Note: the PDK is modified. The flow below ran on ASAP7 with modified .lib files, in which the cells' delays, pin capacitances and power were randomly rescaled. The results are therefore not those of the original ASAP7. The other PDK files (.lef, .gds, wire RC) are unchanged.

File: config.mk
export PLATFORM = asap7
export DESIGN_NAME = back_iconch_controller
export DESIGN_NICKNAME = d
export VERILOG_FILES = /design/src/rtl/back_iconch_controller_pkg.sv /design/src/rtl/back_iconch_controller_rr_arbiter.sv /design/src/rtl/back_iconch_controller.sv
export SDC_FILE = /design/constraint.sdc
export NUM_CORES = 1
export LEC_CHECK = 0
export ABC_AREA = 0
export BUFFER_PORTS_ARGS = -buffer_cell BUFx2_ASAP7_75t_R
export CORE_MARGIN = 2.5
export CORE_UTILIZATION = 50
export CORNER = TC
export DETAILED_ROUTE_END_ITERATION = 10
export GPL_ROUTABILITY_DRIVEN = 0
export GPL_TIMING_DRIVEN = 0
export HOLD_SLACK_MARGIN = 8.0
export PLACE_DENSITY_LB_ADDON = 0.1
export SKIP_CTS_REPAIR_TIMING = 1
export SYNTH_ARGS = -nofsm -noshare
export SYNTH_HDL_FRONTEND = slang
export SYNTH_HIERARCHICAL = 1
export SYNTH_MINIMUM_KEEP_SIZE = 0
export SYNTH_SLANG_ARGS = --single-unit
export TC_NLDM_LIB_FILES = /design/modified/asap7sc7p5t_AO_RVT_TT_nldm_211120.lib /design/modified/asap7sc7p5t_INVBUF_RVT_TT_nldm_220122.lib /design/modified/asap7sc7p5t_OA_RVT_TT_nldm_211120.lib /design/modified/asap7sc7p5t_SIMPLE_RVT_TT_nldm_211120.lib /design/modified/asap7sc7p5t_SEQ_RVT_TT_nldm_220123.lib
File: constraint.sdc
# times in ps, capacitances in fF
create_clock -name clk -period 910 [get_ports clk]
set_input_delay 91 -clock clk [delete_from_list [all_inputs] [get_ports clk]]
set_output_delay 91 -clock clk [all_outputs]
set_load 1 [all_outputs]
File: src/rtl/back_iconch_controller_pkg.sv
// Shared types for the backend interconnect channel controller: FSM state,
// execution-unit address/data and the channel-side tx/rx structs.
package pkg_dtypes;

  localparam int EXEC_UNIT_DATA_W = 32;

  typedef enum logic [1:0] {
    IDLE    = 2'd0,
    FETCH   = 2'd1,
    DELIVER = 2'd2,
    DONE    = 2'd3
  } type_iconch_ctrl_state;

  typedef struct packed {
    logic [3:0] euidx;
    logic [3:0] regidx;
  } type_exec_unit_addr;

  typedef logic [EXEC_UNIT_DATA_W-1:0] type_exec_unit_data;

  typedef struct packed {
    logic               req_valid;
    logic               req_tx_valid;
    logic               data_valid_tx;
    type_exec_unit_data data_tx;
    type_exec_unit_addr src_addr;
  } type_icon_tx_channel_chside;

  typedef struct packed {
    type_exec_unit_data data_rx;
    logic               data_valid_rx;
    logic               success;
  } type_icon_rx_channel_chside;

endpackage

File: src/rtl/back_iconch_controller_rr_arbiter.sv
// Round-robin arbiter for the interconnect channel controller; the search
// starts at the registered pointer, which moves past the winner on advance.
module back_iconch_rr_arbiter #(
  parameter int NUM_REQ = 4,
  parameter int IDX_W   = $clog2(NUM_REQ)
) (
  input  logic               clk,
  input  logic               reset,
  input  logic [NUM_REQ-1:0] req,
  input  logic               advance,
  output logic [NUM_REQ-1:0] grant,
  output logic [IDX_W-1:0]   grant_idx
);

  logic [IDX_W-1:0] ptr;
  logic             found;
  int               cand;

  always_comb begin
    grant     = '0;
    grant_idx = '0;
    found     = 1'b0;
    cand      = 0;
    for (int i = 0; i < NUM_REQ; i++) begin
      cand = (int'(ptr) + i) % NUM_REQ;
      if (!found && req[IDX_W'(cand)]) begin
        found     = 1'b1;
        grant_idx = IDX_W'(cand);
      end
    end
    if (found) grant[grant_idx] = 1'b1;
  end

  always_ff @(posedge clk) begin
    if (reset) begin
      ptr <= '0;
    end else if (advance) begin
      ptr <= (grant_idx == IDX_W'(NUM_REQ - 1)) ? '0 : grant_idx + 1'b1;
    end
  end

endmodule

File: src/rtl/back_iconch_controller.sv
// Two-phase (fetch, deliver) sequencer for one backend interconnect channel.
// Optional fetch timeout with err_o reporting: define ICONCH_CTRL_TIMEOUT_EN.
//
// state   | meaning
// IDLE    | channel quiet, arbitrating requesters
// FETCH   | asking producer EU for data at src_addr
// DELIVER | broadcasting data_reg, waiting for success
// DONE    | one-cycle done_o/err_o pulse to the granted requester
module back_iconch_controller
  import pkg_dtypes::*;
#(
  parameter int NUM_REQ  = 4,
  parameter int MAX_WAIT = 15
) (
  input  logic                                     clk,
  input  logic                                     reset,
  input  logic [NUM_REQ-1:0]                       req_valid_i,
  input  type_exec_unit_addr [NUM_REQ-1:0]         req_addr_i,
  output logic [NUM_REQ-1:0]                       done_o,
  output logic [NUM_REQ-1:0]                       err_o,
  output logic                                     busy_o,
  output type_icon_tx_channel_chside               icon_tx_o,
  input  type_icon_rx_channel_chside               icon_rx_i
);

  localparam int IDX_W = $clog2(NUM_REQ);

  type_iconch_ctrl_state state;
  logic [NUM_REQ-1:0]    arb_grant;
  logic [IDX_W-1:0]      arb_idx;
  logic                  arb_advance;
  logic [NUM_REQ-1:0]    grant_q;
  type_exec_unit_addr    src_addr;
  type_exec_unit_data    data_reg;

  assign arb_advance = (state == IDLE) && (|req_valid_i);

  back_iconch_rr_arbiter #(
    .NUM_REQ (NUM_REQ),
    .IDX_W   (IDX_W)
  ) u_arb (
    .clk       (clk),
    .reset     (reset),
    .req       (req_valid_i),
    .advance   (arb_advance),
    .grant     (arb_grant),
    .grant_idx (arb_idx)
  );

`ifdef ICONCH_CTRL_TIMEOUT_EN
  localparam int CNT_W = $clog2(MAX_WAIT + 1);
  logic [CNT_W-1:0] wait_cnt;
`else
  assign err_o = '0;
`endif

  always_ff @(posedge clk) begin
    if (reset) begin
      state    <= IDLE;
      grant_q  <= '0;
      src_addr <= '0;
      data_reg <= '0;
      done_o   <= '0;
`ifdef ICONCH_CTRL_TIMEOUT_EN
      err_o    <= '0;
      wait_cnt <= '0;
`endif
    end else begin
      done_o <= '0;
`ifdef ICONCH_CTRL_TIMEOUT_EN
      err_o  <= '0;
`endif
      case (state)
        IDLE: begin
          if (|req_valid_i) begin
            grant_q  <= arb_grant;
            src_addr <= req_addr_i[arb_idx];
            state    <= FETCH;
`ifdef ICONCH_CTRL_TIMEOUT_EN
            wait_cnt <= '0;
`endif
          end
        end
        FETCH: begin
          // data_valid_rx takes priority; success is ignored in this phase
          if (icon_rx_i.data_valid_rx) begin
            data_reg <= icon_rx_i.data_rx;
            state    <= DELIVER;
`ifdef ICONCH_CTRL_TIMEOUT_EN
          end else if (wait_cnt == CNT_W'(MAX_WAIT - 1)) begin
            wait_cnt <= wait_cnt + 1'b1;
            err_o    <= grant_q;
            state    <= DONE;
          end else begin
            wait_cnt <= wait_cnt + 1'b1;
`endif
          end
        end
        DELIVER: begin
          if (icon_rx_i.success) begin
            done_o <= grant_q;
            state  <= DONE;
          end
        end
        DONE: begin
          state <= IDLE;
        end
        default: state <= IDLE;
      endcase
    end
  end

  // Channel drive is a pure decode of registered state: no rx-to-tx path.
  always_comb begin
    icon_tx_o = '0;
    case (state)
      FETCH: begin
        icon_tx_o.req_tx_valid = 1'b1;
        icon_tx_o.src_addr     = src_addr;
      end
      DELIVER: begin
        icon_tx_o.req_valid     = 1'b1;
        icon_tx_o.data_valid_tx = 1'b1;
        icon_tx_o.data_tx       = data_reg;
        icon_tx_o.src_addr      = src_addr;
      end
      default: icon_tx_o = '0;
    endcase
  end

  assign busy_o = (state != IDLE);

endmodule
File: asap7_excerpts/config.mk
# Excerpt of asap7/config.mk
# The design's config.mk overrides what is set with ?=.
export DONT_USE_CELLS          = *x1p*_ASAP7* *xp*_ASAP7*
export DONT_USE_CELLS          += SDF* ICG*
export MIN_ROUTING_LAYER       ?= M2
export MIN_CLK_ROUTING_LAYER   ?= M4
export MAX_ROUTING_LAYER       ?= M7
File: asap7_excerpts/tech.lef
# Excerpt of asap7/lef/asap7_tech_1x_201209.lef
LAYER M2
  TYPE ROUTING ;
  DIRECTION HORIZONTAL ;
  WIDTH 0.018 ;
  PITCH 0.045 0.036 ;
END M2
LAYER M3
  TYPE ROUTING ;
  DIRECTION VERTICAL ;
  PITCH 0.036 ;
  WIDTH 0.018 ;
END M3
LAYER M4
  TYPE ROUTING ;
  DIRECTION HORIZONTAL ;
  PITCH 0.048 ;
  WIDTH 0.024 ;
END M4
LAYER M5
  TYPE ROUTING ;
  DIRECTION VERTICAL ;
  PITCH 0.048 ;
  WIDTH 0.024 ;
END M5
LAYER M6
  TYPE ROUTING ;
  DIRECTION HORIZONTAL ;
  PITCH 0.064 ;
  WIDTH 0.032 ;
END M6
LAYER M7
  TYPE ROUTING ;
  DIRECTION VERTICAL ;
  PITCH 0.064 ;
  WIDTH 0.032 ;
  TYPE ROUTING ;
  DIRECTION VERTICAL ;
END M7
# Excerpt of asap7/lef/asap7sc7p5t_28_R_1x_220121a.lef
SITE asap7sc7p5t
  CLASS CORE ;
  SIZE 0.054 BY 0.270 ;
END asap7sc7p5t
File: asap7_excerpts/setRC.tcl
# Excerpt of asap7/setRC.tcl
# kohm/um and fF/um, for estimates until the routed wires are extracted.
set_layer_rc -layer M2 -resistance 4.62311E-02 -capacitance 1.84542E-01
set_layer_rc -layer M3 -resistance 3.63251E-02 -capacitance 1.53955E-01
set_layer_rc -layer M4 -resistance 2.03083E-02 -capacitance 1.89434E-01
set_layer_rc -layer M5 -resistance 1.93005E-02 -capacitance 1.71593E-01
set_layer_rc -layer M6 -resistance 1.18619E-02 -capacitance 1.76146E-01
set_layer_rc -layer M7 -resistance 1.25311E-02 -capacitance 1.47030E-01
set_wire_rc -signal -resistance 3.23151E-02 -capacitance 1.73323E-01
set_wire_rc -clock -resistance 5.13971E-02 -capacitance 1.44549E-01
File: asap7_excerpts/modified/cells.lib
/* modified .lib (not the original values) */
/* Excerpt of the modified library that the flow read. It holds, for a selection of cell families,
   the type with the most total area after synthesis (run 1). It also covers part of the worst setup
   path after synthesis (run 1). Some of that path's arcs have their delay table, with only the
   index points near the path's slews and loads. Where several tables fit an arc's edges, the
   slowest sets its delay; tables that set no delay on this path are left out. The other tables are
   samples, cut to their first index points. All files have the units and conditions of the first.
   Everything else is left out. */
/* /design/modified/asap7sc7p5t_AO_RVT_TT_nldm_211120.lib (modified) */
library (asap7sc7p5t_AO_RVT_TT_nldm_211120) {
  delay_model : table_lookup;
  capacitive_load_unit (1,ff);
  leakage_power_unit : "1pW";
  time_unit : "1ps";
  voltage_unit : "1V";
  nom_voltage : 0.7;
  lu_table_template (delay_template_7x7_x1) {
    variable_1 : input_net_transition;
    variable_2 : total_output_net_capacitance;
  }
  power_lut_template (power_template_7x7_x1) {
    variable_1 : input_transition_time;
    variable_2 : total_output_net_capacitance;
  }
  cell (AO211x2_ASAP7_75t_R) {
    area : 0.23328;
    pin (Y) {
      direction : output;
      function : "(A1 * A2) + (B) + (C)";
      timing () {
        related_pin : "A1";
        timing_sense : positive_unate;
        timing_type : combinational;
        cell_rise (delay_template_7x7_x1) {
          index_1 ("20, 40");
          index_2 ("1.44, 2.88, 5.76");
          values ( \
            "29.6687, 33.3387, 39.5689", \
            "35.7456, 39.3843, 45.6213" \
          );
        }
      }
    }
    pin (A1) {
      direction : input;
      capacitance : 0.714675;
    }
    pin (A2) {
      direction : input;
      capacitance : 0.673388;
    }
    pin (B) {
      direction : input;
      capacitance : 0.647906;
    }
    pin (C) {
      direction : input;
      capacitance : 0.679297;
    }
  }
  cell (AOI211x1_ASAP7_75t_R) {
    area : 0.17496;
    leakage_power () {
      value : 70.9964;
    }
    pin (Y) {
      direction : output;
      function : "(!A1 * !B * !C) + (!A2 * !B * !C)";
      internal_power () {
        related_pin : "C";
        when : "(!A1 * !A2 * !B)";
        rise_power (power_template_7x7_x1) {
          index_1 ("5, 10, 20");
          index_2 ("0.72, 1.44, 2.88");
          values ( \
            "0.237368, 0.240484, 0.243207", \
            "0.231563, 0.234569, 0.23911", \
            "0.226758, 0.23, 0.231718" \
          );
        }
      }
    }
    pin (A1) {
      direction : input;
      capacitance : 0.648868;
    }
    pin (A2) {
      direction : input;
      capacitance : 0.714996;
    }
    pin (B) {
      direction : input;
      capacitance : 0.695731;
    }
    pin (C) {
      direction : input;
      capacitance : 0.76171;
    }
  }
}
/* /design/modified/asap7sc7p5t_INVBUF_RVT_TT_nldm_220122.lib (modified) */
library (asap7sc7p5t_INVBUF_RVT_TT_nldm_211120) {
  lu_table_template (delay_template_7x7_x1) {
    variable_1 : input_net_transition;
    variable_2 : total_output_net_capacitance;
  }
  cell (BUFx2_ASAP7_75t_R) {
    area : 0.0729;
    leakage_power () {
      value : 160.983;
    }
    pin (Y) {
      direction : output;
      function : "A";
      timing () {
        related_pin : "A";
        timing_sense : positive_unate;
        timing_type : combinational;
        cell_rise (delay_template_7x7_x1) {
          index_1 ("5, 10, 20");
          index_2 ("1.44, 2.88, 5.76, 11.52");
          values ( \
            "19.3672, 23.159, 29.9919, 43.0732", \
            "21.4002, 25.1123, 32.0704, 45.0739", \
            "25.0947, 28.8319, 35.6347, 48.6351" \
          );
        }
      }
    }
    pin (A) {
      direction : input;
      capacitance : 0.539622;
    }
  }
  cell (INVx1_ASAP7_75t_R) {
    area : 0.04374;
    leakage_power () {
      value : 43.9966;
    }
    pin (Y) {
      direction : output;
      function : "!A";
    }
    pin (A) {
      direction : input;
      capacitance : 0.402953;
    }
  }
  cell (INVx2_ASAP7_75t_R) {
    area : 0.05832;
    pin (Y) {
      direction : output;
      function : "!A";
      timing () {
        related_pin : "A";
        timing_sense : negative_unate;
        timing_type : combinational;
        cell_rise (delay_template_7x7_x1) {
          index_1 ("10, 20");
          index_2 ("1.44, 2.88, 5.76");
          values ( \
            "6.87186, 9.28554, 14.0609", \
            "9.18868, 12.2999, 17.2478" \
          );
        }
      }
    }
    pin (A) {
      direction : input;
      capacitance : 0.775327;
    }
  }
}
/* /design/modified/asap7sc7p5t_OA_RVT_TT_nldm_211120.lib (modified) */
library (asap7sc7p5t_OA_RVT_TT_nldm_211120) {
  lu_table_template (delay_template_7x7_x1) {
    variable_1 : input_net_transition;
    variable_2 : total_output_net_capacitance;
  }
  cell (OA211x2_ASAP7_75t_R) {
    area : 0.11664;
    leakage_power () {
      value : 90.3142;
    }
    pin (Y) {
      direction : output;
      function : "(A1 * B * C) + (A2 * B * C)";
      timing () {
        related_pin : "B";
        timing_sense : positive_unate;
        timing_type : combinational;
        when : "(A1 * A2 * C)";
        cell_fall (delay_template_7x7_x1) {
          index_1 ("5, 10");
          index_2 ("1.44, 2.88");
          values ( \
            "51.5823, 57.4757", \
            "54.148, 60.0908" \
          );
        }
      }
    }
    pin (A1) {
      direction : input;
      capacitance : 0.405116;
    }
    pin (A2) {
      direction : input;
      capacitance : 0.429034;
    }
    pin (B) {
      direction : input;
      capacitance : 0.326864;
    }
    pin (C) {
      direction : input;
      capacitance : 0.335697;
    }
  }
}
/* /design/modified/asap7sc7p5t_SIMPLE_RVT_TT_nldm_211120.lib (modified) */
library (asap7sc7p5t_SIMPLE_RVT_TT_nldm_211120) {
  lu_table_template (delay_template_7x7_x1) {
    variable_1 : input_net_transition;
    variable_2 : total_output_net_capacitance;
  }
  power_lut_template (power_template_7x7_x1) {
    variable_1 : input_transition_time;
    variable_2 : total_output_net_capacitance;
  }
  cell (AND4x1_ASAP7_75t_R) {
    area : 0.10206;
    leakage_power () {
      value : 58.9618;
    }
    pin (Y) {
      direction : output;
      function : "(A * B * C * D)";
      timing () {
        related_pin : "A";
        timing_sense : positive_unate;
        timing_type : combinational;
        cell_rise (delay_template_7x7_x1) {
          index_1 ("5, 10, 20");
          index_2 ("0.72, 1.44");
          values ( \
            "29.5861, 34.2203", \
            "30.8542, 35.528", \
            "33.7898, 38.419" \
          );
        }
      }
    }
    pin (A) {
      direction : input;
      capacitance : 0.392449;
    }
    pin (B) {
      direction : input;
      capacitance : 0.364664;
    }
    pin (C) {
      direction : input;
      capacitance : 0.362541;
    }
    pin (D) {
      direction : input;
      capacitance : 0.374734;
    }
  }
  cell (NAND2x1_ASAP7_75t_R) {
    area : 0.08748;
    leakage_power () {
      value : 76.6378;
    }
    pin (Y) {
      direction : output;
      function : "(!A) + (!B)";
      timing () {
        related_pin : "A";
        timing_sense : negative_unate;
        timing_type : combinational;
        cell_rise (delay_template_7x7_x1) {
          index_1 ("5, 10");
          index_2 ("0.72, 1.44, 2.88");
          values ( \
            "8.92431, 11.4735, 16.4456", \
            "10.3995, 13.0324, 17.9879" \
          );
        }
      }
    }
    pin (A) {
      direction : input;
      capacitance : 0.742637;
    }
    pin (B) {
      direction : input;
      capacitance : 0.742748;
    }
  }
  cell (NOR2x1_ASAP7_75t_R) {
    area : 0.08748;
    leakage_power () {
      value : 61.5471;
    }
    pin (Y) {
      direction : output;
      function : "(!A * !B)";
      timing () {
        related_pin : "A";
        timing_sense : negative_unate;
        timing_type : combinational;
        cell_rise (delay_template_7x7_x1) {
          index_1 ("5, 10");
          index_2 ("0.72, 1.44");
          values ( \
            "12.8197, 16.695", \
            "14.8966, 18.8025" \
          );
        }
      }
      internal_power () {
        related_pin : "B";
        rise_power (power_template_7x7_x1) {
          index_1 ("5, 10");
          index_2 ("0.72, 1.44");
          values ( \
            "0.260012, 0.265108", \
            "0.251769, 0.25961" \
          );
        }
      }
    }
    pin (A) {
      direction : input;
      capacitance : 0.791074;
    }
    pin (B) {
      direction : input;
      capacitance : 0.803572;
    }
  }
  cell (OR4x2_ASAP7_75t_R) {
    area : 0.11664;
    leakage_power () {
      value : 78.0351;
    }
    pin (Y) {
      direction : output;
      function : "(A) + (B) + (C) + (D)";
      timing () {
        related_pin : "A";
        timing_sense : positive_unate;
        timing_type : combinational;
        cell_rise (delay_template_7x7_x1) {
          index_1 ("5, 10, 20");
          index_2 ("1.44, 2.88");
          values ( \
            "17.8025, 21.5528", \
            "19.8296, 23.5108", \
            "23.6039, 27.3203" \
          );
        }
      }
    }
    pin (A) {
      direction : input;
      capacitance : 0.433804;
    }
    pin (B) {
      direction : input;
      capacitance : 0.402651;
    }
    pin (C) {
      direction : input;
      capacitance : 0.400277;
    }
    pin (D) {
      direction : input;
      capacitance : 0.412989;
    }
  }
  cell (TIELOx1_ASAP7_75t_R) {
    area : 0.04374;
    leakage_power () {
      value : 1.87082;
    }
    pin (L) {
      direction : output;
      function : "0";
    }
  }
  cell (XNOR2x1_ASAP7_75t_R) {
    area : 0.17496;
    leakage_power () {
      value : 202.143;
    }
    pin (Y) {
      direction : output;
      function : "(A * B) + (!A * !B)";
      timing () {
        related_pin : "A";
        timing_sense : positive_unate;
        timing_type : combinational;
        when : "B";
        cell_rise (delay_template_7x7_x1) {
          index_1 ("5, 10, 20");
          index_2 ("0.72, 1.44");
          values ( \
            "18.4885, 20.5727", \
            "19.8654, 21.858", \
            "22.868, 24.8506" \
          );
        }
      }
    }
    pin (A) {
      direction : input;
      capacitance : 1.12447;
    }
    pin (B) {
      direction : input;
      capacitance : 1.1221;
    }
  }
}
/* /design/modified/asap7sc7p5t_SEQ_RVT_TT_nldm_220123.lib (modified) */
library (asap7sc7p5t_SEQ_RVT_TT_nldm_220123) {
  lu_table_template (delay_template_7x7) {
    variable_1 : input_net_transition;
    variable_2 : total_output_net_capacitance;
  }
  power_lut_template (passive_power_template_7x1) {
    variable_1 : input_transition_time;
  }
  cell (DFFHQNx1_ASAP7_75t_R) {
    area : 0.2916;
    leakage_power () {
      value : 232.034;
    }
    pin (QN) {
      direction : output;
      function : "IQN";
      timing () {
        related_pin : "CLK";
        timing_sense : non_unate;
        timing_type : rising_edge;
        cell_rise (delay_template_7x7) {
          index_1 ("5, 10, 20");
          index_2 ("0.72, 1.44, 2.88");
          values ( \
            "39.3839, 43.4771, 50.1437", \
            "40.8335, 44.9313, 51.5994", \
            "43.5705, 47.6695, 54.3367" \
          );
        }
      }
    }
    pin (CLK) {
      direction : input;
      capacitance : 0.379789;
      internal_power () {
        when : "(!D * !QN)";
        fall_power (passive_power_template_7x1) {
          index_1 ("5, 10");
          values ( \
            "0.642697, 0.638854" \
          );
        }
      }
    }
    pin (D) {
      direction : input;
      capacitance : 0.447058;
    }
    ff (IQN,IQNN) {
      clocked_on : "CLK";
      next_state : "!D";
    }
  }
}
The following results are with the modified .lib, not the original.
---- Word-level counts from Yosys, hierarchy flattened ----
Index checks and enable logic that the tools add are counted.
storage, ports and cells
  bits of input ports ..................... 72
  register bits after elaboration ......... 52
  output and inout port bits .............. 52
  word-level logic and storage cells ...... 76
cells by class
  eq/ne operators ......................... 7
  magnitude comparators ................... 6
  muxes and demuxes ....................... 34
  bitwise operators ....................... 2
  $add $sub $neg .......................... 4
  reductions and logical operators ........ 16
operators by type and width
  kind                                                                   count
  33-bit two-way mux                                                     1
  8-bit binary-select mux with 2-bit select                              1
  2-bit by 4-bit < comparator with 1-bit output, second input constant   4
  2-bit two-way mux                                                      8
  8-bit two-way mux                                                      2
  1-bit two-way mux                                                      15
  1-bit binary-select mux with 2-bit select                              4
  2-bit case mux with 4 select lines                                     1
  2-bit == test, second input constant                                   3
  1-bit logical AND                                                      5
  2-bit by 1-bit adder with 2-bit output, second input constant          2
  2-bit adder, second input constant                                     2
  4-bit two-way mux                                                      1
  2-bit != test, second input constant                                   2
  2-bit AND reduction                                                    2
  4-bit OR reduction                                                     1
  1-bit zero test                                                        3
  2-bit by 3-bit < comparator with 1-bit output, second input constant   1
  3-bit AND reduction                                                    1
  3-bit OR reduction                                                     1
  1-bit demux with 2-bit select                                          1
  2-bit by 1-bit == test with 1-bit output, second input constant        1
  2-bit by 1-bit >= comparator with 1-bit output, second input constant  1
  2-bit zero test                                                        1
  other kinds (4)                                                        5

---- Longest topological paths before layout ----
Gate-level depths: netlist (run 1).
  word-level depth ........................ 18
  gate-level depth with buffers ........... 9
  mapped depth without buffers ............ 6

---- Cells and area by module ----
Netlist (run 1), hierarchy kept.
modules (own cells, without submodules)
  module                  instances  area an instance (um2)  seq. area each (um2)  cells an instance
  back_iconch_controller  1          41.918                  14.580                322
  back_iconch_rr_arbiter  1          3.310                   0.583                 30

---- Least setup slack after synthesis (run 1) ----
OpenSTA, ideal clock, no wires.
  kind .................................... in2reg
  start point ............................. in req_valid_i[1]
  end point ............................... reg src_addr[7] in the netlist's numbering
  data arrival time ....................... 333.9 ps
  buffers on the path ..................... 3
  path slack .............................. 563.0 ps
  stages on the path ...................... 9
  setup time .............................. 13.1 ps
  cell sequence ........................... INVx2 -> OA211x2 -> OA22x2 -> BUFx6f -> INVx2 -> BUFx2 -> AO211x2 -> AO32x1 -> BUFx2
between the ends
  word-level cells in the longest chain between the ends .. 15
  elaborated cells on any way between the ends .. 29
  classes of those cells .................. mux (21); reduce/logical (8)
RTL lines
  item                                                   RTL line                                 text
  from (decl)                                            back_iconch_controller.sv:17             input logic [NUM_REQ-1:0] req_valid_i,
  1-bit binary-select mux with 2-bit select              back_iconch_controller_rr_arbiter.sv:26  if (!found && req[IDX_W'(cand)]) begin
  1-bit two-way mux (not written as such) (2 in series)  back_iconch_controller_rr_arbiter.sv:26
  1-bit two-way mux                                      back_iconch_controller_rr_arbiter.sv:26
  1-bit zero test                                        back_iconch_controller_rr_arbiter.sv:26
  1-bit logical AND                                      back_iconch_controller_rr_arbiter.sv:26
  1-bit two-way mux                                      back_iconch_controller_rr_arbiter.sv:26
  1-bit zero test                                        back_iconch_controller_rr_arbiter.sv:26
  1-bit logical AND                                      back_iconch_controller_rr_arbiter.sv:26
  1-bit two-way mux                                      back_iconch_controller_rr_arbiter.sv:26
  1-bit zero test                                        back_iconch_controller_rr_arbiter.sv:26
  1-bit logical AND                                      back_iconch_controller_rr_arbiter.sv:26
  2-bit two-way mux *                                    back_iconch_controller_rr_arbiter.sv:26
  named net arb_idx[1]                                   back_iconch_controller.sv:30             logic [IDX_W-1:0] arb_idx;
  8-bit binary-select mux with 2-bit select *            back_iconch_controller.sv:77             src_addr <= req_addr_i[arb_idx];
  8-bit two-way mux (not written as such) *              back_iconch_controller.sv:77
  to (signal assigned)                                   back_iconch_controller.sv:77
  to (decl)                                              back_iconch_controller.sv:33             type_exec_unit_addr src_addr;
Mark *: on every way through the listed nets, which the timed path passes. The rest lies on a longest branch. The select of a mux whose other input is x is not followed.
A chain may end at the register's enable or synchronous reset.

---- Cells and area after synthesis (run 1), for the excerpt's cell types ----
cells by type
  library cell      count  total area (um2)
  DFFHQNx1          52     15.163
  AOI211x1          32     5.599
  NOR2x1            53     4.636
  AO211x2           16     3.732
  AND4x1            32     3.266
  BUFx2             39     2.843
  INVx1             54     2.362
  OA211x2           7      0.816
  INVx2             3      0.175
  NAND2x1           2      0.175
  XNOR2x1           1      0.175
  OR4x2             1      0.117
  TIELOx1           1      0.044
  other types (18)  59     6.124
  total             352    45.227

---- Slew, load and delay along the worst setup path after synthesis (run 1) ----
OpenSTA, ideal clock, no wires.
launch
  kind .................................... in2reg
  input arrival ........................... 91.0 ps
arc by arc
  library cell  pins   transitions  input slew (ps)  output load (fF)  cell delay (ps)
  INVx2         A->Y   rise->fall   0.0              1.62              3.7
  OA211x2       B->Y   fall->fall   4.8              0.42              47.3
  OA22x2        B1->Y  fall->fall   17.8             1.21              42.4
  BUFx6f        A->Y   fall->fall   16.6             5.71              25.1
  INVx2         A->Y   fall->rise   12.7             4.76              13.3
  BUFx2         A->Y   rise->rise   19.2             6.96              38.1
  AO211x2       A1->Y  rise->rise   38.6             0.39              32.7
  AO32x1        A1->Y  rise->rise   8.6              0.54              21.0
  BUFx2         A->Y   rise->rise   11.7             0.45              19.5
at the end point
  data arrival time ....................... 333.9 ps
  required time ........................... 896.9 ps
  path slack .............................. 563.0 ps

The following results are with the modified .lib, not the original.
==> results.toml, run 1 <==
[power_and_ir_drop]
intPower_w = 0.000132
pwr-share-seq_pct = 51.1
p_per_area_nw_per_um2 = 3150
leakage_nw = 43.6
pwr-share-clk_pct = 16.5
netSwitchingFraction_pct = 26.1
vdd_drop_max_mv = 0.883
netSwitchingPower_w = 0.0000469
power_frac_comb_pct = 32.4

[synthesis]
syn_avg_cell_area_um2 = 0.128
synth_compound_area_share_pct = 28.7
yosys.area_share.simple_pct = 23.5
seq_area_frac_synth_pct = 33.5
netlist-cell-type-count = 31
postSynthCellCount = 352
yosysMostFrequentCell = "INVx1"
ys_top_cells_by_count = "54 x INVx1, 53 x NOR2x1, 52 x DFFHQNx1, 39 x BUFx2"
synth_xor_area_share_pct = 0.741
synth_area_leader_cell = "DFFHQNx1"
ys_ff_latch = 52
yosysTopAreaCellShare_pct = 33.5
synthFlopType = "DFFHQNx1"
yosysWarnings = 33
syn-cell-area_um2 = 45.2
synthAdderAreaFrac_pct = 0
synth_comb_area_leader = "compound AO/OA/AOI/OAI gates"
synthArstFlopShare_pct = 0
synthTopCellsByArea = "DFFHQNx1 34%, AOI211x1 12%, NOR2x1 10%"

[grt]
grt_pass1_wl_um = 1710
grt_start_max_net_pins = 18
grt_pass1_vias = 3381
grt_usage_pct = 6.19
grt_overflow = 0

[clock_tree]
ctsLongestPathBuffers = 2
cts_buffers = 5
clock-sinks = 52
clk_latency_ps = 65
cts_tree = "done"
clkTransAtPathRegs_ps = 51
cts_root_buf = "BUFx2"
htreeDepth = 2

[layout]
drive_gt1_share_pct = 46.7
syn2layout_area_growth_pct = 25.8
num_antenna_cells = 0
layout.cells.non_filler = 550
largest_reg_flops = 32
fin_util_pct = 65.6
fin_nets = 553
final_cell_area_um2 = 56.9

[detailed_routing]
m2Wirelength_um = 374
wl_m3_um = 440
drtIter0Drc = 63
wl_per_cell_um = 1.95
antenna_left = 0
wl_um = 1070
vias = 3324
remaining_drc_errors = 0
drt-vias-per-instance = 6.04
drt-pass1-iter-count = 4
wl_m4_um = 171

[placement]
postPlaceCellArea_um2 = 56.0
port_buffers = 119
dp_cells = 542
dp_hpwl_um = 907

[timing]
finalHoldViolCount = 0
maxSlewHeadroom_pct = 82.0
slew_violations = 0
timing.setup.tns_ps = 0
hold_ws_ps = 41.6
period_needed_ps = 367
fin_worst_skew_ps = 6.26
tightest_slew_ps = 57.6
fmax_mhz = 2730
final-setup-viol-count = 0
min_period_over_period_pct = 40.3
rsz0062_at_grt = "no"

[worst_setup_path]
crit_required_ps = 819
endpoint_kind = "primary output"
start_kind = "flip-flop"
cp_max_fo = 10
path_class = "reg -> out"
arrival_ps = 276

[floorplan]
die_h_um = 14.5
io_pins = 124
rows = 34
dieArea_um2 = 211
initial_core_util_pct = 52.1
core-area_um2 = 86.8
die_w_um = 14.5

[run_status]
status = "completed"

[run]
cap_violations = 0

[min_path]
hold_class = "reg -> reg"
-- cells in the final DEF, fill, tap and decap left out, drive strengths merged, types with 4 or more instances in the layout --
| master | count |
|---|---|
| DFFHQN | 52 |
| OA211 | 7 |
| AND4 | 32 |
| AO21 | 7 |
| INV | 59 |
| AO211 | 16 |
| NOR2 | 53 |
| AOI211 | 32 |
| AO32 | 8 |
| AND2 | 21 |
| BUF | 169 |
| TIELO | 4 |
-- stage by stage --
stage | setup WS, ps | total power (W)
2_1_floorplan | 563 | 0.000139
3_3_place_gp | 523 | 0.000153
3_5_place_dp | 521 | 0.000154
4_1_cts | 538 | 0.000180
5_1_grt | 525 | 0.000186
6_report | 543 | 0.000179
-- worst paths after layout --
check | from | depth (start not counted) | end | slack, ps
worst max-delay path | state[1] | 6 | icon_tx_o[42] | 543
worst min-delay path | grant_q[0] | 1 | done_o[0] | 42
worst max register to register | u_arb/ptr[1] | 8 | src_addr[7] | 585
worst min register to register | grant_q[0] | 1 | done_o[0] | 42
-- cell type report --
class	instances	area, um2
fill	534	29.9
multi-input combinational	197	23.9
sequential	52	15.2
timing repair buffer	119	8.68
buffer	45	3.54
inverter	57	2.54
tap	68	1.98
clock inverter	3	0.510
clock buffer	5	0.365
tie	4	0.175
-- critical path: stages (launching register included) --
cell and delay (ps):
DFFHQNx1 54, INVx1 13, NAND2x1 28, BUFx2 53
INVx1 15, BUFx2 23, BUFx2 21
-- power by group through the flow --
stage	Clock (W)	Combinational (W)	Sequential [W]
3_3_place_gp	0	0.0000579	0.0000951
5_1_grt	0.0000321	0.0000614	0.0000922
3_5_place_dp	0	0.0000583	0.0000952
6_report	0.0000297	0.0000580	0.0000916
2_1_floorplan	0	0.0000443	0.0000947
4_1_cts	0.0000303	0.0000585	0.0000917
-- cell families (layout without fill, tap and decap cells) --
kind of cell | count (synthesis) | after routing
other cells | 1 | 4
compound gates | 80 | 80
simple gates | 115 | 115
buf+inv | 102 | 229
xor+xnor | 2 | 2
flops | 52 | 52
-- per-layer routing --
layer	vias up	share of wire (%)	track usage, %
M1	1434	-	-
M2	1642	35	11.8
M3	188	41	10.6
M4	60	16	5.44
M5	0	7.7	2.93
M6	0	0	0
M7	-	0	0
Note: power is estimated with default switching activity, not from simulation.
==> inputs of run 2 (changes only) <==
clock period = 360 ps   (was 910 ps; I/O delays follow)
The following results are with the modified .lib, not the original.
==> run 2 against run 1 <==
- cell area increased by 0.26%
- power increased to 2.5 times the previous value
- final cell count increased by 0.36%
- sequential power increased to 2.5 times the previous value
- first-iteration DRC count increased by 7.9%
- setup slack got worse by 510 ps
- hold slack got worse by 29 ps
- combinational power increased to 2.5 times the previous value
- largest power group unchanged
==> results.toml, run 2 (synthesis results as in run 1) <==
[run_status]
status = "completed"

[worst_setup_path]
timing.critical_path.cells = "OA211x2 -> OA22x2 -> BUFx6f -> INVx2 -> BUFx2 -> AO211x2 -> AO32x1 -> BUFx2"
crit_end = "src_addr[5]"
crit_family = "compound AO/OA/AOI/OAI gates"
crit_cells = 8
crit_start = "u_arb/ptr[1]"
crit_required_ps = 415
endpoint_kind = "flip-flop"
rrSetupSlack_ps = 36
ff2ff_path_depth = 8
max_stage_delay_ps = 60
critPathBufInv = 4
path_class = "reg -> reg"
cp_max_fo = 12
cpMostUsedCell = "BUFx2"
r2r_start = "u_arb/ptr[1]"
arrival_ps = 379
start_kind = "flip-flop"
worst_path_max_delay_cell = "DFFHQNx1"
r2r-end = "src_addr[5]"

[power_and_ir_drop]
netSwitchingPower_w = 0.000119
pwr-share-clk_pct = 16.6
netSwitchingFraction_pct = 26.2
pwr-share-seq_pct = 51.0
power_frac_comb_pct = 32.4
intPower_w = 0.000335
p_per_area_nw_per_um2 = 7960
vdd_drop_max_mv = 2.24
leakage_nw = 43.7

[run]
cap_violations = 0

[timing]
maxSlewHeadroom_pct = 82.2
fmax_mhz = 3090
final-setup-viol-count = 0
tightest_slew_ps = 56.9
rsz0062_at_grt = "no"
min_period_over_period_pct = 90.0
fin_worst_skew_ps = 6.34
slew_violations = 0
timing.setup.tns_ps = 0
finalHoldViolCount = 0
period_needed_ps = 324

[layout]
layout.cells.non_filler = 552
drive_gt1_share_pct = 46.9
seqCellArea_um2 = 15.2
num_antenna_cells = 0
multi_input_area_um2 = 23.9
fill_cells = 533
layout_commonest_cell = "BUFx2"
syn2layout_area_growth_pct = 26.1
fin_nets = 555
final_cell_mix = "165 x BUFx2, 54 x INVx1, 53 x NOR2x1"
largest_reg_flops = 32

[detailed_routing]
wl_m4_um = 173
top_layer_used = "M5"
m2Wirelength_um = 374
wl_um = 1070
drt-vias-per-instance = 6.01
drt-pass1-iter-count = 4
remaining_drc_errors = 0
wl_per_cell_um = 1.94
wl_m3_um = 441
antenna_left = 0
vias = 3318
drtIter0Drc = 68

[clock_tree]
clock-sinks = 52
cts_tree = "done"
cts_root_buf = "BUFx2"
clkTransAtPathRegs_ps = 51
htreeDepth = 2
ctsLongestPathBuffers = 2
cts_buffers = 5
clk_latency_ps = 65

[placement]
dp_cells = 542
port_buffers = 119
dp_hpwl_um = 907

[grt]
grt_usage_pct = 6.19
grt_start_max_net_pins = 18
grt_pass1_wl_um = 1710
grt_pass1_vias = 3381
grt_overflow = 0

[floorplan]
initial_core_util_pct = 52.1
io_pins = 124
rows = 34
core-area_um2 = 86.8
die_h_um = 14.5
die_w_um = 14.5
dieArea_um2 = 211

[min_path]
hold_class = "in -> reg"
run 2: changes by cell type in the layout (fill, tap and decap cells not counted):
cell   before  now
BUFx2     163  165
run 2: how the worst min path moves through the flow:
stage / startpoint / endpoint / slack, ps / cells after the start
floorplan: reset / u_arb/ptr[1] / 44 / 2
global placement: grant_q[3] / done_o[3] / 48 / 1
detailed placement: grant_q[0] / done_o[0] / 48 / 1
CTS: reset / u_arb/ptr[1] / -10 / 3
global route: icon_rx_i[26] / data_reg[24] / 11 / 4
finish: icon_rx_i[26] / data_reg[24] / 13 / 4
run 2: routing by layer:
metal	global-route usage, %	up-vias
M7	0	-
M6	0	0
M5	2.93	0
M4	5.44	60
M3	10.6	195
M2	11.8	1625
M1	-	1438
run 2: worst register-to-register path, delay by kind of cell (launching register included):
| kind | cells | stage delay (ps) |
|---|---|---|
| AOI/OAI and AO/OA | 4 | 152 |
| DFF | 1 | 60 |
| buffers and inverters | 4 | 102 |
run 2: power by group through the flow:
stage          clock [W]  combinational (W)  sequential, W
2_1_floorplan          0           0.000112       0.000239
3_3_place_gp           0           0.000146       0.000240
3_5_place_dp           0           0.000147       0.000241
4_1_cts        0.0000765           0.000148       0.000232
5_1_grt        0.0000812           0.000156       0.000233
6_report       0.0000753           0.000147       0.000232
run 2: final cells by class:
type	instances	share of cell area, %
multi-input combinational	197	42.0
buffer	45	6.21
clock buffer	5	0.639
tap	68	3.48
inverter	57	4.45
clock inverter	3	0.895
tie	4	0.307
sequential	52	26.6
timing repair buffer	121	15.5
run 2: through the flow:
step / power, W / cell area (um2) / setup slack (ps) / hold slack, ps / util (%)
detailed placement: 0.000388 / 56.0 / 26.5 / 48.1 / 64.6
floorplan: 0.000351 / 45.4 / 59.4 / 44.1 / -
finish: 0.000454 / 57.0 / 36.1 / 13.0 / 65.7
global placement: 0.000387 / 56.0 / 27.6 / 48.1 / 64.6
global route: 0.000470 / 57.0 / 26.6 / 10.7 / 65.7
CTS: 0.000456 / 56.9 / 35.9 / -9.92 / 65.6
==> inputs of run 3 (changes only) <==
CORE_ASPECT_RATIO = 2   (was unset)
CORE_UTILIZATION = 47   (was 50)
clock period = 290 ps   (was 360 ps; I/O delays follow)
The following results are with the modified .lib, not the original.
==> run 3 against run 2 <==
- the flow now finishes with violations (negative setup slack)
- final cell count is 9.8% higher
- power grew 34%
- die area rose by 7.0%
- setup slack lost 42 ps
- core utilization down 0.55 points
- sequential power rose by 25%
- hold slack got worse by 4.1 ps
- via count is 2.1% higher
- critical path depth did not move
- cell area is 5.8% higher
- routed wire length up 5.8%
- critical endpoint unchanged
- largest cell class unchanged
==> results.toml, run 3 (synthesis results as in run 1) <==
[floorplan]
io_pins = 124
dieArea_um2 = 225
rows = 50
initial_core_util_pct = 48.9
core-area_um2 = 92.6
die_h_um = 18.9
die_w_um = 11.9

[placement]
port_buffers = 119
postPlaceCellArea_um2 = 57.0
dp_hpwl_um = 952

[timing]
finalHoldViolCount = 0
maxSlewHeadroom_pct = 83.4
min_period_over_period_pct = 102
tightest_slew_ps = 53.0
fmax_mhz = 3380
finalWorstSetupSlack_ps = -5.75
period_needed_ps = 296
rsz0062_at_grt = "yes"
final-setup-viol-count = 8
timing.setup.tns_ps = -30.8
slew_violations = 0
fin_worst_skew_ps = 4.20

[power_and_ir_drop]
netSwitchingPower_w = 0.000151
power_frac_comb_pct = 34.7
pwr-share-seq_pct = 47.3
vdd_drop_max_mv = 3.39
intPower_w = 0.000459
power_w = 0.000610
p_per_area_nw_per_um2 = 10100
pwr-share-clk_pct = 18.0
leakage_nw = 48.1
netSwitchingFraction_pct = 24.8

[worst_setup_path]
crit_cells = 8
start_kind = "flip-flop"
cp_max_fo = 6
cpMostUsedCell = "BUFx6f"
worst_path_max_delay_cell = "DFFHQNx1"
timing.critical_path.cells = "OA211x2 -> OA22x2 -> BUFx6f -> BUFx6f -> AND2x2 -> AO211x2 -> AO32x1 -> BUFx3"
endpoint_kind = "flip-flop"
critPathBufInv = 3
crit_family = "compound AO/OA/AOI/OAI gates"
path_class = "reg -> reg"
arrival_ps = 359
ff2ff_path_depth = 8
crit_required_ps = 353
max_stage_delay_ps = 53

[clock_tree]
ctsLongestPathBuffers = 2
clock-sinks = 52
clkTransAtPathRegs_ps = 29
cts_tree = "done"
cts_root_buf = "BUFx4"
clk_latency_ps = 66
cts_buffers = 5
htreeDepth = 2

[detailed_routing]
vias = 3387
drt-pass1-iter-count = 4
antenna_left = 0
remaining_drc_errors = 0
drt-vias-per-instance = 5.59
wl_um = 1130
wl_per_cell_um = 1.87
drtIter0Drc = 66

[min_path]
hold_class = "in -> reg"
hold_depth = 4

[run_status]
violations = "negative setup slack"
status = "finished, violations left"

[grt]
grtUsagem3_pct = 12.1
grt_pass1_wl_um = 1700
grt_pass1_vias = 3497
grt_usage_pct = 5.91
grt_busiest_layer = "M3"
use_m4_pct = 4.17
grtUsagem2_pct = 9.19
grt_start_max_net_pins = 17
grt_overflow = 0

[layout]
final_cell_area_um2 = 60.4
drive_gt1_share_pct = 49.4
largest_reg_flops = 32
syn2layout_area_growth_pct = 33.5
final_cell_mix = "163 x BUFx2, 54 x INVx1, 53 x NOR2x1"
fin_nets = 577
layout_commonest_cell = "BUFx2"
num_antenna_cells = 0

[run]
cap_violations = 0
## run 3: power by group through the flow
stage / registers, W / logic [W] / clock network (W)
2_1_floorplan: 0.000297 / 0.000140 / 0
3_3_place_gp: 0.000299 / 0.000183 / 0
3_5_place_dp: 0.000299 / 0.000185 / 0
4_1_cts: 0.000289 / 0.000185 / 0.000113
5_1_grt: 0.000290 / 0.000223 / 0.000119
6_report: 0.000289 / 0.000212 / 0.000110
## run 3: final cells by class
cell class	instances	area [um2]
plain buffers	43	3.86
clock buffers	5	0.510
clock inverters	3	0.262
fillers	552	32.2
inverters	57	2.57
multi-input cells	197	24.1
flip-flops and latches	52	15.2
well taps	100	2.92
tie cells	4	0.175
repair buffers	145	10.8
## run 3: final timing paths
path / startpoint / endpoint / slack, ps
max: u_arb/ptr[1] / src_addr[5] / -6
min: icon_rx_i[28] / data_reg[26] / 9
max reg2reg: u_arb/ptr[1] / src_addr[5] / -6
min reg2reg: grant_q[2] / done_o[2] / 48
## run 3: metal layers
layer / wire length (um) / part of all wire (%)
M7: 0 / 0
M6: 0 / 0
M5: 91 / 8.0
M4: 152 / 13
M3: 557 / 49
M2: 331 / 29
## run 3: through the flow
step / std cells / hold WS, ps / worst slack [ps] / utilization (%)
after floorplan: 355 / 37.1 / 1.28 / -
after global placement: 574 / 48.3 / -24.6 / 61.6
after detailed placement: 574 / 48.5 / -29.7 / 61.6
after CTS: 582 / -15.0 / -23.4 / 62.4
after global routing: 606 / 7.77 / -11.5 / 65.2
final: 606 / 8.87 / -5.75 / 65.2
## run 3: worst register-to-register path: stages (launching register included)
cell and delay, ps:
DFFHQNx1 53, OA211x2 52, OA22x2 47, BUFx6f 28, BUFx6f 25, AND2x2 23, AO211x2 21, AO32x1 27
BUFx3 20
